<file path="src/rtl/cmp_arb.sv">
// cmp_arb: round-robin share of one 12-bit unsigned magnitude comparator
// among four requesters.
//
//   clk        system clock, rising edge
//   resetl     asynchronous active-low reset
//   req[3:0]   level compare request per requester
//   a_in[47:0] operand A, requester i at [12i+11:12i]
//   b_in[47:0] operand B, same packing
//   gnt[3:0]   one-hot grant, combinational from req and ptr
//   res_valid  result strobe, 2 cycles after the grant
//   res_id     requester that owns the result
//   res_agb/res_aeb/res_alb  unsigned A>B / A==B / A<B (0 when !res_valid)
//
// Pipeline: grant cycle -> operand regs (vld_pipe[1]) -> result regs
// (vld_pipe[2]). One grant per cycle, no stalls, results in grant order.

// Per-requester grant decision. A lane wins when it requests and no other
// requesting lane sits closer to ptr in the rotating scan order.
module cmp_arb_lane #(
  parameter int NUM_LANES = 4,
  parameter int IDX       = 0,
  localparam int PW       = $clog2(NUM_LANES)
) (
  input  logic [NUM_LANES-1:0] req,
  input  logic [PW-1:0]        ptr,
  output logic                 gnt
);
  logic [PW-1:0] dist_me;
  logic [PW-1:0] dist_j;
  logic          blocked;

  always_comb begin
    dist_me = PW'(IDX) - ptr;
    dist_j  = '0;
    blocked = 1'b0;
    for (int j = 0; j < NUM_LANES; j++) begin
      dist_j = PW'(j) - ptr;
      if (j != IDX && req[j] && dist_j < dist_me) blocked = 1'b1;
    end
    gnt = req[IDX] & ~blocked;
  end
endmodule

// Unsigned magnitude compare, MSB-first cascade: the first differing bit
// from the top decides; equality survives only if every bit matches.
module cmp_arb_mag #(
  parameter int VEC_W = 12
) (
  input  logic [VEC_W-1:0] a,
  input  logic [VEC_W-1:0] b,
  output logic             agb,
  output logic             aeb,
  output logic             alb
);
  logic gt_c;
  logic eq_c;

  always_comb begin
    gt_c = 1'b0;
    eq_c = 1'b1;
    for (int i = VEC_W - 1; i >= 0; i--) begin
      gt_c = gt_c | (eq_c & a[i] & ~b[i]);
      eq_c = eq_c & (a[i] ~^ b[i]);
    end
    agb = gt_c;
    aeb = eq_c;
    alb = ~gt_c & ~eq_c;
  end
endmodule

module cmp_arb (
  input  logic        clk,
  input  logic        resetl,
  input  logic [3:0]  req,
  input  logic [47:0] a_in,
  input  logic [47:0] b_in,
  output logic [3:0]  gnt,
  output logic        res_valid,
  output logic [1:0]  res_id,
  output logic        res_agb,
  output logic        res_aeb,
  output logic        res_alb
);
  localparam int NUM_LANES = 4;
  localparam int VEC_W     = 12;
  localparam int PW        = $clog2(NUM_LANES);

  typedef struct packed {
    logic agb;
    logic aeb;
    logic alb;
  } res_t;

  logic [NUM_LANES-1:0][VEC_W-1:0] a_lane;
  logic [NUM_LANES-1:0][VEC_W-1:0] b_lane;
  assign a_lane = a_in;
  assign b_lane = b_in;

  logic [PW-1:0]    ptr;
  logic [PW-1:0]    win_id;
  logic             gnt_any;
  logic [2:1]       vld_pipe;
  logic [PW-1:0]    id_q;
  logic [VEC_W-1:0] op_a;
  logic [VEC_W-1:0] op_b;
  res_t             cmp_res;
  res_t             res_q;
  logic [PW-1:0]    res_id_q;

  for (genvar g = 0; g < NUM_LANES; g++) begin : g_lane
    cmp_arb_lane #(.NUM_LANES(NUM_LANES), .IDX(g)) u_lane (
      .req (req),
      .ptr (ptr),
      .gnt (gnt[g])
    );
  end

  always_comb begin
    win_id = '0;
    for (int i = 0; i < NUM_LANES; i++)
      if (gnt[i]) win_id = PW'(i);
  end

  assign gnt_any = |gnt;

  // Stage 1: capture the winner; ptr moves past it so it drops to last place.
  always_ff @(posedge clk or negedge resetl) begin
    if (!resetl) begin
      ptr         <= '0;
      vld_pipe[1] <= 1'b0;
      id_q        <= '0;
      op_a        <= '0;
      op_b        <= '0;
    end else begin
      vld_pipe[1] <= gnt_any;
      if (gnt_any) begin
        op_a <= a_lane[win_id];
        op_b <= b_lane[win_id];
        id_q <= win_id;
        ptr  <= win_id + PW'(1);
      end
    end
  end

  cmp_arb_mag #(.VEC_W(VEC_W)) u_mag (
    .a   (op_a),
    .b   (op_b),
    .agb (cmp_res.agb),
    .aeb (cmp_res.aeb),
    .alb (cmp_res.alb)
  );

  // Stage 2: flags and id are gated by the valid so idle cycles read as 0.
  always_ff @(posedge clk or negedge resetl) begin
    if (!resetl) begin
      vld_pipe[2] <= 1'b0;
      res_q       <= '0;
      res_id_q    <= '0;
    end else begin
      vld_pipe[2] <= vld_pipe[1];
      res_q       <= vld_pipe[1] ? cmp_res : '0;
      res_id_q    <= vld_pipe[1] ? id_q : '0;
    end
  end

  assign res_valid = vld_pipe[2];
  assign res_id    = res_id_q;
  assign res_agb   = res_q.agb;
  assign res_aeb   = res_q.aeb;
  assign res_alb   = res_q.alb;
endmodule

</file>
<file path="config.mk">
export PLATFORM = ihp-sg13g2
export DESIGN_NAME = cmp_arb
export DESIGN_NICKNAME = d
export VERILOG_FILES = /design/src/rtl/cmp_arb.sv
export SDC_FILE = /design/constraint.sdc
export NUM_CORES = 1
export LEC_CHECK = 0
export BUFFER_PORTS_ARGS = -buffer_cell sg13g2_buf_4
export CORE_MARGIN = 18
export CORE_UTILIZATION = 46
export DETAILED_ROUTE_END_ITERATION = 16
export PLACE_DENSITY = 0.76
export SYNTH_ARGS = -nofsm -noshare
export SYNTH_HDL_FRONTEND = slang
export SYNTH_SLANG_ARGS = --single-unit
</file>
<file path="constraint.sdc">
create_clock -name clk -period 1.2 [get_ports clk]
set_input_delay 0.06 -clock clk [delete_from_list [all_inputs] [get_ports clk]]
set_output_delay 0.06 -clock clk [all_outputs]
set_load 0.02 [all_outputs]
</file>
# Word level (Yosys, flattened, before mapping)

Cells that the tools add are included.

Add/subtract/negate cells: 5
Bitwise operators: 80
$lt $le $gt $ge: 13
Muxes and demuxes: 21
Reduce and logical (&&, ||, !) cells: 13

Operators by type and width:

| kind                                                                  | count |
|---|---|
| 12-bit binary-select mux with 2-bit select                            | 2 |
| 1-bit bitwise AND                                                     | 39 |
| 2-bit < comparator                                                    | 12 |
| 12-bit 2-to-1 mux                                                     | 2 |
| 1-bit NOT                                                             | 18 |
| 1-bit 2-to-1 mux                                                      | 13 |
| 1-bit logical AND                                                     | 12 |
| 1-bit bitwise XNOR                                                    | 12 |
| 1-bit bitwise OR                                                      | 11 |
| 2-bit 2-to-1 mux                                                      | 3 |
| 4-bit OR reduction                                                    | 1 |
| 1-bit by 2-bit subtractor with 2-bit output (first input constant)    | 2 |
| 2-bit subtractor (first input constant)                               | 2 |
| 2-bit by 3-bit < comparator with 1-bit output (second input constant) | 1 |
| 3-bit 2-to-1 mux                                                      | 1 |
| 2-bit by 1-bit adder with 2-bit output (second input constant)        | 1 |

Word-level logic and storage cells: 142
Input bits: 102
Bits in registers: 35

# Longest topological paths before layout

Gate-level depths: netlist (run 1).

Depth after elaboration: 17
Mapped depth: 8
Depth with buffers taken out: 5

# Modules after synthesis

From an unflattened synthesis (run 1), not the netlist that was laid out.

Cell total of the unflattened synthesis: 299
Area total of the unflattened synthesis: 4258.4 um^2

Modules (own cells, without submodules):

| module                          | cells each | sequential area each (um^2) | area each (um^2) | times used |
|---|---|---|---|---|
| cmp_arb                         | 219        | 1714.6                      | 3480.0           | 1 |
| cmp_arb_mag                     | 54         | 0.0                         | 544.3            | 1 |
| cmp_arb_lane (g_lane[2].u_lane) | 8          | 0.0                         | 70.8             | 1 |
| cmp_arb_lane (g_lane[0].u_lane) | 7          | 0.0                         | 65.3             | 1 |
| cmp_arb_lane (g_lane[3].u_lane) | 6          | 0.0                         | 50.8             | 1 |
| cmp_arb_lane (g_lane[1].u_lane) | 5          | 0.0                         | 47.2             | 1 |

# Worst setup path after synthesis (run 1)

OpenSTA, ideal clock, no wires.

Path kind: reg-to-reg
From: register ptr[0]
To: register op_a[0]
Setup slack: 119 ps
Buffers on the path: 2
Library setup time: 128 ps
Period minus slack after synthesis: 1081 ps
Stages on the path, launching flop included: 8
Arrival: 952 ps
Cells stage by stage: dfrbpq_1 nand2b_1 nand3_1 a22oi_1 buf_4 buf_8 mux2_1 o21ai_1

Longest elaborated chain between the ends: 13

RTL lines:

| item                                        | line   | text |
|---|---|---|
| start, declared                             | 99     | `logic [PW-1:0] ptr;` |
| start signal, assigned                      | 140    | `ptr <= win_id + PW'(1);` |
| 1-bit by 2-bit subtractor with 2-bit output | 33, 37 |  |
| 2-bit < comparator                          | 38     | `if (j != IDX && req[j] && dist_j < dist_me) blocked = 1'b1;` |
| 1-bit logical AND                           | 38     |  |
| 1-bit 2-to-1 mux (3 in series)              | 38     |  |
| 1-bit NOT                                   | 40     | `gnt = req[IDX] & ~blocked;` |
| 1-bit bitwise AND                           | 40     |  |
| 1-bit 2-to-1 mux                            | 121    | `if (gnt[i]) win_id = PW'(i);` |
| 2-bit 2-to-1 mux (2 in series)              | 121    |  |
| 12-bit binary-select mux with 2-bit select  | 137    | `op_a <= a_lane[win_id];` |
| 12-bit 2-to-1 mux (implied by the code)     | 137    |  |
| end signal, assigned                        | 137    |  |
| end, declared                               | 104    | `logic [VEC_W-1:0] op_a;` |

Parallel ways exist; a longest one is shown, timed or not. The select of a mux whose other input is x is not followed.
A chain may end at the register's enable or synchronous reset.

# Worst setup path in the final report (run 1)

From: register ptr[1]
To: register op_a[11]

Same word-level chain as after synthesis.

==> results of run 1 <==
-- metal layers --
metal	global-route usage [%]	up-vias	wire length (um)
Metal4	0.0790	4	355
Metal2	23.2	1067	6610
Metal5	0	-	16
Metal3	12.9	79	4500
Metal1	-	1358	-
-- where the power goes --
| group | internal [mW] | switching, mW |
|---|---|---|
| clock network | 0.287 | 0.297 |
| logic | 1.42 | 1.11 |
| registers | 2.26 | 0.257 |
| total | 3.97 | 1.66 |
-- path summary, 6_finish.rpt --
path,endpoint,cells after the start,from
worst min-delay path,op_b[9],1,resetl
worst min register to register,res_valid,0,vld_pipe[1]
max in group asynchronous,op_b[0],2,resetl
worst max register to register,op_a[11],7,ptr[1]
worst max-delay path,op_a[11],7,ptr[1]
min in group clk,op_a[9],3,a_in[9]
-- kinds of logic after synthesis --
family,count (synthesis),synth area share [%]
xor+xnor,9,2.95
buf+inv,83,13.3
simple gates,77,16.2
compound gates,73,19.0
flops,35,38.7
mux,24,9.83
-- sequential cells by signal (all words and copies together) (netlist names) --
name and count:
id_q 2, op_a 12, op_b 12, ptr 2
res_aeb 1, res_agb 1, res_alb 1, res_id 2
res_valid 1, vld_pipe 1
-- cell usage in the layout (no fill, tap or decap), types with 9 or more instances in the layout --
master / Yosys / final
buf_4: 2 / 120
inv_1: 65 / 70
dfrbpq_1: 35 / 33
o21ai_1: 31 / 31
a221oi_1: 31 / 31
buf_1: 5 / 29
mux2_1: 24 / 24
and2_1: 20 / 20
nor2_1: 17 / 16
nand2b_1: 9 / 9
-- stage by stage --
| step | hold WS, ps | cell area, um^2 | util [%] | setup TNS, ps |
|---|---|---|---|---|
| finish | 44.2 | 6490 | 70.5 | 0 |
| global route | 28.7 | 6490 | 70.5 | -318 |
| CTS | 39.4 | 6280 | 68.2 | 0 |
| detailed placement | 236 | 6100 | 66.2 | -4.98 |
| global placement | 230 | 6100 | 66.2 | 0 |
| floorplan | 157 | 4430 | - | 0 |
-- timing repair --
item	in CTS	in global routing
setup buffers	2	10
gates resized for setup	2	18
setup endpoints to repair	20	21
pin swaps	2	5
-- area by class of cell --
| cell class | count | area share [%] |
|---|---|---|
| inverters | 66 | 5.56 |
| flip-flops and latches | 35 | 26.5 |
| multi-input cells | 183 | 32.9 |
| clock inverters | 5 | 0.419 |
| clock buffers | 9 | 2.01 |
| repair buffers | 155 | 32.6 |
==> results.sh, run 1 <==
export IMPL_grt_max_degree=9
export IMPL_vias_per_cell=5.54
export IMPL_grt_pass1_wl_um=17300
export IMPL_gp_congestion=0.576
export IMPL_ys_flop_type="dfrbpq_1"
export IMPL_hpwl_um=9620
export IMPL_grt_ovfl_total=0
export IMPL_grt_pass1_vias=2605
export IMPL_area_growth_pct=46.6
export IMPL_netlist_area_leader_share_pct=38.7
export IMPL_worstPathRequired_ps=1300
export IMPL_clk_pin_slew_worst_paths_ps=50
export IMPL_fin_ws_ps=16.1
export IMPL_n_tap_cell=0
export IMPL_vdd_drop_max_v=0.00689
export IMPL_num_antenna_cells=0
export IMPL_synth_area_leaders="dfrbpq_1 39%, a221oi_1 10%, mux2_1 9.8%, inv_1 8.0%, o21ai_1 6.3%"
export IMPL_worstSetupStartpointType="register"
export IMPL_synth_area_um2=4430
export IMPL_numCtsBuffers=9
export IMPL_drc=0
export IMPL_critical_path_top_delay_family="compound AO/OA/AOI/OAI gates"
export IMPL_cp_cell_sequence="and2_1 > nand2b_1 > a22oi_1 > buf_8 > buf_1 > mux2_1 > o21ai_1"
export IMPL_drtIter0Drc=187
export IMPL_numPortBuffers=111
export IMPL_min_path_type="input pin to asynchronous set/reset pin"
export IMPL_wl_per_cell_um=25.4
export IMPL_crit_type="register to register"
export IMPL_crit_path_top_delay_cell="dfrbpq_2"
export IMPL_drt_antenna_violating_nets=0
export IMPL_yosys_area_top_type="dfrbpq_1"
export IMPL_ctsHoldBuffers=0
export IMPL_relSlewSlack_pct=86.4
export IMPL_cts_root_buf="buf_4"
export IMPL_drv_cap=0
export IMPL_yosys_cell_count_top_type="inv_1"
export IMPL_die_y_um=134
export IMPL_synth_cell_types=31
export IMPL_skew_ps=9.39
export IMPL_synthCells=301
export IMPL_critPathCaptureType="register"
export IMPL_rsz0062_at_grt="yes"
export IMPL_drv_fanout=0
export IMPL_cts_max_level=3
export IMPL_yosysSeqAreaShare_pct=38.7
export IMPL_power_density_nw_per_um2=867
export IMPL_setup_viol=0
export IMPL_dpl_cell_count=428
export IMPL_io_pins=112
export IMPL_critPathMaxStageDelay_ps=210
export IMPL_dpl_worst_slack_ps=-4.98
export IMPL_num_rows=25
export IMPL_cts_tree="built"
export IMPL_hold_viol_final=0
export IMPL_synth_nets=403
export IMPL_ys_ff_latch=35
export IMPL_min_period_over_period_pct=98.7
export IMPL_fin_crit_ps=1180
export IMPL_wirelength_um=11500
export IMPL_die_w_um=134
export IMPL_status="finished clean"
export IMPL_grt_total_usage_pct=8.72
export IMPL_critical_path_max_fanout=7
export IMPL_cts_max_path_buffers=2
export IMPL_avgSynthCellArea_um2=14.7
export IMPL_power_mw=5.63
export IMPL_fmax_mhz=845
export IMPL_worst_path_buf_inv=2
export IMPL_nets=552
export IMPL_start_util_pct=48.1
export IMPL_ff2ff_setup_slack_ps=20
export IMPL_antenna_found_initial=0
export IMPL_vias=2508
export IMPL_drive_gt1_share_pct=31.6
export IMPL_core_area_um2=9210
export IMPL_ys_warn_count=1
export IMPL_instances_no_fill=453
export IMPL_clkSinkCount=35
export IMPL_multi_input_area_um2=2140
export IMPL_cp_arrival_ps=1280
export IMPL_n_fill_cell=448
export IMPL_worst_pin_slew_ps=340
export IMPL_dieArea_um2=18000
export IMPL_slew_violations=0
export IMPL_synth_commonest_cells="65 x inv_1, 35 x dfrbpq_1, 31 x a221oi_1, 31 x o21ai_1, 24 x mux2_1"
export IMPL_p_leak_nw=224
export IMPL_firstDrtPassIters=6
export IMPL_seq_area_um2=1720
export IMPL_clock_latency_ps=230
No activity file was read; power rests on OpenSTA's default activity.
==> run 2, diff against run 1 <==
--- a/config.mk
+++ b/config.mk
@@ -6,10 +6,12 @@
 export NUM_CORES = 1
 export LEC_CHECK = 0
 export BUFFER_PORTS_ARGS = -buffer_cell sg13g2_buf_4
+export CORE_ASPECT_RATIO = 1.4
 export CORE_MARGIN = 18
 export CORE_UTILIZATION = 46
 export DETAILED_ROUTE_END_ITERATION = 16
-export PLACE_DENSITY = 0.76
+export PLACE_DENSITY = 0.86
+export RECOVER_POWER = 50
 export SYNTH_ARGS = -nofsm -noshare
 export SYNTH_HDL_FRONTEND = slang
 export SYNTH_SLANG_ARGS = --single-unit
==> results.sh, run 2 (synthesis results as in run 1) <==
export IMPL_drv_fanout=0
export IMPL_r2r_cells=7
export IMPL_rsz0062_at_grt="yes"
export IMPL_die_y_um=152
export IMPL_worstPathRequired_ps=1290
export IMPL_final_cell_mix="120 x buf_4, 70 x inv_1, 33 x dfrbpq_1, 32 x buf_1"
export IMPL_top_regs="op_a: 12 flops, op_b: 12 flops"
export IMPL_wirelength_um=12300
export IMPL_setup_viol=3
export IMPL_n_tap_cell=0
export IMPL_hpwl_um=10200
export IMPL_slew_violations=0
export IMPL_clkSinkCount=35
export IMPL_setup_worst_path_start="ptr[0]"
export IMPL_hold_start="b_in[4]"
export IMPL_cts_root_buf="buf_4"
export IMPL_vias_per_cell=5.75
export IMPL_hold_viol_final=0
export IMPL_drv_cap=0
export IMPL_status="finished with violations"
export IMPL_drc=0
export IMPL_grt_pass1_wl_um=18000
export IMPL_drt_antenna_violating_nets=0
export IMPL_num_rows=30
export IMPL_skew_ps=6.18
export IMPL_finish_utilization_pct=69.3
export IMPL_dpl_worst_slack_ps=-61.7
export IMPL_cp_arrival_ps=1310
export IMPL_worst_hold_slack_ps=52.6
export IMPL_critical_path_max_fanout=8
export IMPL_worst_pin_slew_ps=319
export IMPL_cts_max_path_buffers=2
export IMPL_fin_crit_ps=1210
export IMPL_power_density_nw_per_um2=867
export IMPL_instances_no_fill=456
export IMPL_crit_path_top_delay_cell="dfrbpq_2"
export IMPL_io_pins=112
export IMPL_drive_gt1_share_pct=31.1
export IMPL_start_util_pct=47.3
export IMPL_violations="setup timing"
export IMPL_firstDrtPassIters=4
export IMPL_critPathCaptureType="register"
export IMPL_crit_type="register to register"
export IMPL_fin_ws_ps=-13.9
export IMPL_grt_max_degree=9
export IMPL_core_area_um2=9360
export IMPL_vias=2621
export IMPL_numPortBuffers=111
export IMPL_drtIter0Drc=233
export IMPL_clock_latency_ps=220
export IMPL_min_period_over_period_pct=101
export IMPL_r2r_start="ptr[0]"
export IMPL_grt_ovfl_total=0
export IMPL_power_mw=5.63
export IMPL_hold_depth=3
export IMPL_numCtsBuffers=9
export IMPL_num_antenna_cells=0
export IMPL_nets=555
export IMPL_dpl_cell_count=427
export IMPL_die_w_um=119
export IMPL_vdd_drop_max_v=0.0123
export IMPL_ctsHoldBuffers=0
export IMPL_antenna_found_initial=0
export IMPL_area_growth_pct=46.6
export IMPL_cp_cell_sequence="nand2b_2 > a221oi_1 > nor3_2 > buf_2 > buf_4 > a221oi_1 > o21ai_1"
export IMPL_p_leak_nw=234
export IMPL_cts_max_level=3
export IMPL_fmax_mhz=824
export IMPL_relSlewSlack_pct=87.3
export IMPL_wl_per_cell_um=26.9
export IMPL_worstSetupStartpointType="register"
export IMPL_crit_top_cell="a221oi_1"
export IMPL_grt_pass1_vias=2539
export IMPL_final_common_cell="buf_4"
export IMPL_gp_congestion=0.539
export IMPL_dieArea_um2=18100
export IMPL_grt_total_usage_pct=9.20
export IMPL_cts_tree="built"
export IMPL_min_path_type="input pin to register"
export IMPL_clk_pin_slew_worst_paths_ps=40
export IMPL_critPathMaxStageDelay_ps=200
[run 2: cell types whose count changed in the layout (fill, tap and decap cells not counted), sizes merged]
cell and delta:
buf +3
[run 2: worst max-delay path, delay by kind of cell (launching register included)]
kind / cells / cell delay, ps
flops: 1 / 200
compound gates: 3 / 490
buf+inv: 2 / 200
simple gates: 2 / 200
[run 2: timing repair]
action,4_1_cts,5_1_grt
setup buffers,7,9
resized for setup,4,9
setup endpoints to repair,12,23
endpoints found under the hold margin,0,0
pin swaps,2,7
[run 2: layout make-up]
class | count | area (um^2)
clock buffers | 9 | 131
clock inverters | 5 | 27.2
fillers | 453 | 2870
inverters | 66 | 361
multi-input cells | 183 | 2130
flip-flops and latches | 35 | 1720
repair buffers | 158 | 2120
[run 2: final timing paths]
kind	end	slack (ps)
max	op_b[5]	-10
max in group asynchronous	op_a[9]	540
min	op_b[4]	50
max reg2reg	op_b[5]	-10
min reg2reg	res_valid	240
min in group asynchronous	op_a[2]	140
[run 2: power by group]
group	switching (mW)	total (mW)	internal (mW)
Clock	0.276	0.563	0.287
Combinational	1.11	2.53	1.42
Sequential	0.271	2.54	2.27
Total	1.66	5.63	3.97
[run 2: per-layer routing]
layer	global-route usage (%)	wire length (um)	vias to the layer above
Metal3	11.0	4130	132
Metal2	27.0	7010	1133
Metal5	0	0	-
Metal1	-	-	1356
Metal4	0.740	1120	0
[run 2: metrics by stage]
stage	TNS (ps)	cell area, um^2
after detailed placement	-77.2	6130
after global placement	0	6130
after global routing	-574	6490
after CTS	0	6360
after floorplan	0	4430
final	-35.5	6490
==> run 3, diff against run 2 <==
--- a/config.mk
+++ b/config.mk
@@ -8,9 +8,9 @@
 export BUFFER_PORTS_ARGS = -buffer_cell sg13g2_buf_4
 export CORE_ASPECT_RATIO = 1.4
 export CORE_MARGIN = 18
-export CORE_UTILIZATION = 46
+export CORE_UTILIZATION = 30
 export DETAILED_ROUTE_END_ITERATION = 16
-export PLACE_DENSITY = 0.86
+export PLACE_DENSITY = 0.63
 export RECOVER_POWER = 50
 export SYNTH_ARGS = -nofsm -noshare
 export SYNTH_HDL_FRONTEND = slang
==> results.sh, run 3 (synthesis results as in run 1) <==
export IMPL_status="finished clean"
export IMPL_cp_arrival_ps=1190
export IMPL_drt_antenna_violating_nets=0
export IMPL_clock_latency_ps=170
export IMPL_worst_pin_slew_ps=318
export IMPL_drtIter0Drc=195
export IMPL_min_period_over_period_pct=95.6
export IMPL_comb_power_share_pct=41.1
export IMPL_die_y_um=180
export IMPL_crit_top_cell="buf_2"
export IMPL_drc=0
export IMPL_grt_pass1_vias=2593
export IMPL_nets=551
export IMPL_p_leak_nw=533
export IMPL_wl_per_cell_um=26.8
export IMPL_setup_viol=0
export IMPL_cts_max_level=3
export IMPL_start_util_pct=31.0
export IMPL_final_common_cell="buf_4"
export IMPL_clk_pin_slew_worst_paths_ps=30
export IMPL_worst_hold_slack_ps=101
export IMPL_ctsHoldBuffers=0
export IMPL_slew_violations=0
export IMPL_fin_crit_ps=1150
export IMPL_drive_gt1_share_pct=31.6
export IMPL_intPower_mw=4.17
export IMPL_critical_path_top_delay_family="buffers and inverters"
export IMPL_switching_share_pct=28.5
export IMPL_grt_total_usage_pct=6.64
export IMPL_min_path_type="input pin to register"
export IMPL_hpwl_um=10100
export IMPL_hold_viol_final=0
export IMPL_die_w_um=139
export IMPL_cts_max_path_buffers=2
export IMPL_cts_tree="built"
export IMPL_switchingPower_mw=1.66
export IMPL_drv_fanout=0
export IMPL_worst_path_buf_inv=3
export IMPL_antenna_found_initial=0
export IMPL_crit_type="register to register"
export IMPL_cts_root_buf="buf_8"
export IMPL_worstSetupStartpointType="register"
export IMPL_critPathMaxStageDelay_ps=210
export IMPL_rsz0062_at_grt="yes"
export IMPL_drv_cap=0
export IMPL_num_rows=37
export IMPL_seqPwrFrac_pct=43.5
export IMPL_critPathCaptureType="register"
export IMPL_grt_pass1_wl_um=17700
export IMPL_vias=2529
export IMPL_n_tap_cell=0
export IMPL_wirelength_um=12100
export IMPL_numPortBuffers=111
export IMPL_gp_congestion=0.572
export IMPL_cp_cell_sequence="and2_1 > nand2b_1 > a22oi_1 > buf_2 > buf_8 > buf_2 > mux2_1 > o21ai_1"
export IMPL_area_growth_pct=46.7
export IMPL_n_fill_cell=904
export IMPL_relSlewSlack_pct=87.3
export IMPL_grt_max_degree=9
export IMPL_clkSinkCount=35
export IMPL_crit_path_top_delay_cell="dfrbpq_2"
export IMPL_skew_ps=2.45
export IMPL_dieArea_um2=24900
export IMPL_pwr_share_clk_pct=15.4
export IMPL_core_area_um2=14300
export IMPL_io_pins=112
export IMPL_critical_path_max_fanout=6
export IMPL_num_antenna_cells=0
export IMPL_top_regs="op_a: 12 flops, op_b: 12 flops"
export IMPL_power_density_nw_per_um2=897
export IMPL_final_cell_mix="111 x buf_4, 70 x inv_1, 33 x dfrbpq_1, 31 x o21ai_1, 31 x a221oi_1"
export IMPL_power_mw=5.83
export IMPL_vias_per_cell=5.60
export IMPL_numCtsBuffers=9
export IMPL_fmax_mhz=871
export IMPL_firstDrtPassIters=4
export IMPL_vdd_drop_max_v=0.0190
export IMPL_worstPathRequired_ps=1240
export IMPL_grt_ovfl_total=0
run 3: changes by cell type in the layout (fill, tap and decap cells not counted), sizes merged:
cell,change
buf,-4
run 3: final cells by class:
class                   count  area [um^2]  share of cell area (%)
repair buffers            154         2050                    31.5
clock buffers               9          212                    3.27
flip-flops and latches     35         1720                    26.5
clock inverters             5         27.2                   0.419
multi-input cells         183         2130                    32.8
inverters                  66          361                    5.56
run 3: timing repair:
action | 4_1_cts | 5_1_grt
gates resized for setup | 1 | 11
cloned | 0 | 0
setup buffers | 0 | 10
pin swaps | 0 | 6
setup endpoints to repair | 1 | 24
run 3: metrics by stage:
| stage | setup slack, ps | setup TNS (ps) | util, % | cells | instance area, um^2 |
|---|---|---|---|---|---|
| 5_1_grt | -28.2 | -150 | 45.4 | 452 | 6500 |
| 3_5_place_dp | 27.0 | 0 | 42.9 | 429 | 6130 |
| 6_report | 52.3 | 0 | 45.4 | 452 | 6500 |
| 2_1_floorplan | 119 | 0 | - | 301 | 4430 |
| 3_3_place_gp | 42.4 | 0 | 42.9 | 429 | 6130 |
| 4_1_cts | 13.3 | 0 | 44.6 | 443 | 6370 |
run 3: tightest hold or removal path: stages:
cell and delay (ps):
buf_4 60, a221oi_1 60, o21ai_1 30
run 3: layer usage:
metal | part of all wire, % | track usage [%] | wire length [um] | vias up
Metal4 | 2.1 | 0 | 254 | 0
Metal2 | 61 | 19.3 | 7370 | 1135
Metal1 | - | - | - | 1350
Metal5 | 0 | 0 | 0 | -
Metal3 | 37 | 8.79 | 4470 | 44
run 3: worst paths after layout:
kind                        startpoint        end  slack [ps]  cells past startpoint
max                             ptr[1]   op_b[11]          50                      8
min                           a_in[11]   op_a[11]         100                      3
max reg2reg                     ptr[1]   op_b[11]          50                      8
min reg2reg                vld_pipe[1]  res_valid         260                      0
max in group asynchronous       resetl    op_a[8]         660                      2
min in group asynchronous       resetl    op_a[0]         240                      1
run 3: power groups by stage:
stage                     Clock, mW  Sequential (mW)  Combinational [mW]
after global placement            0             2.53                2.20
after global routing          0.971             2.59                2.63
after CTS                     0.918             2.53                2.24
final                         0.899             2.54                2.39
after detailed placement          0             2.54                2.24
after floorplan                   0             2.49                1.56
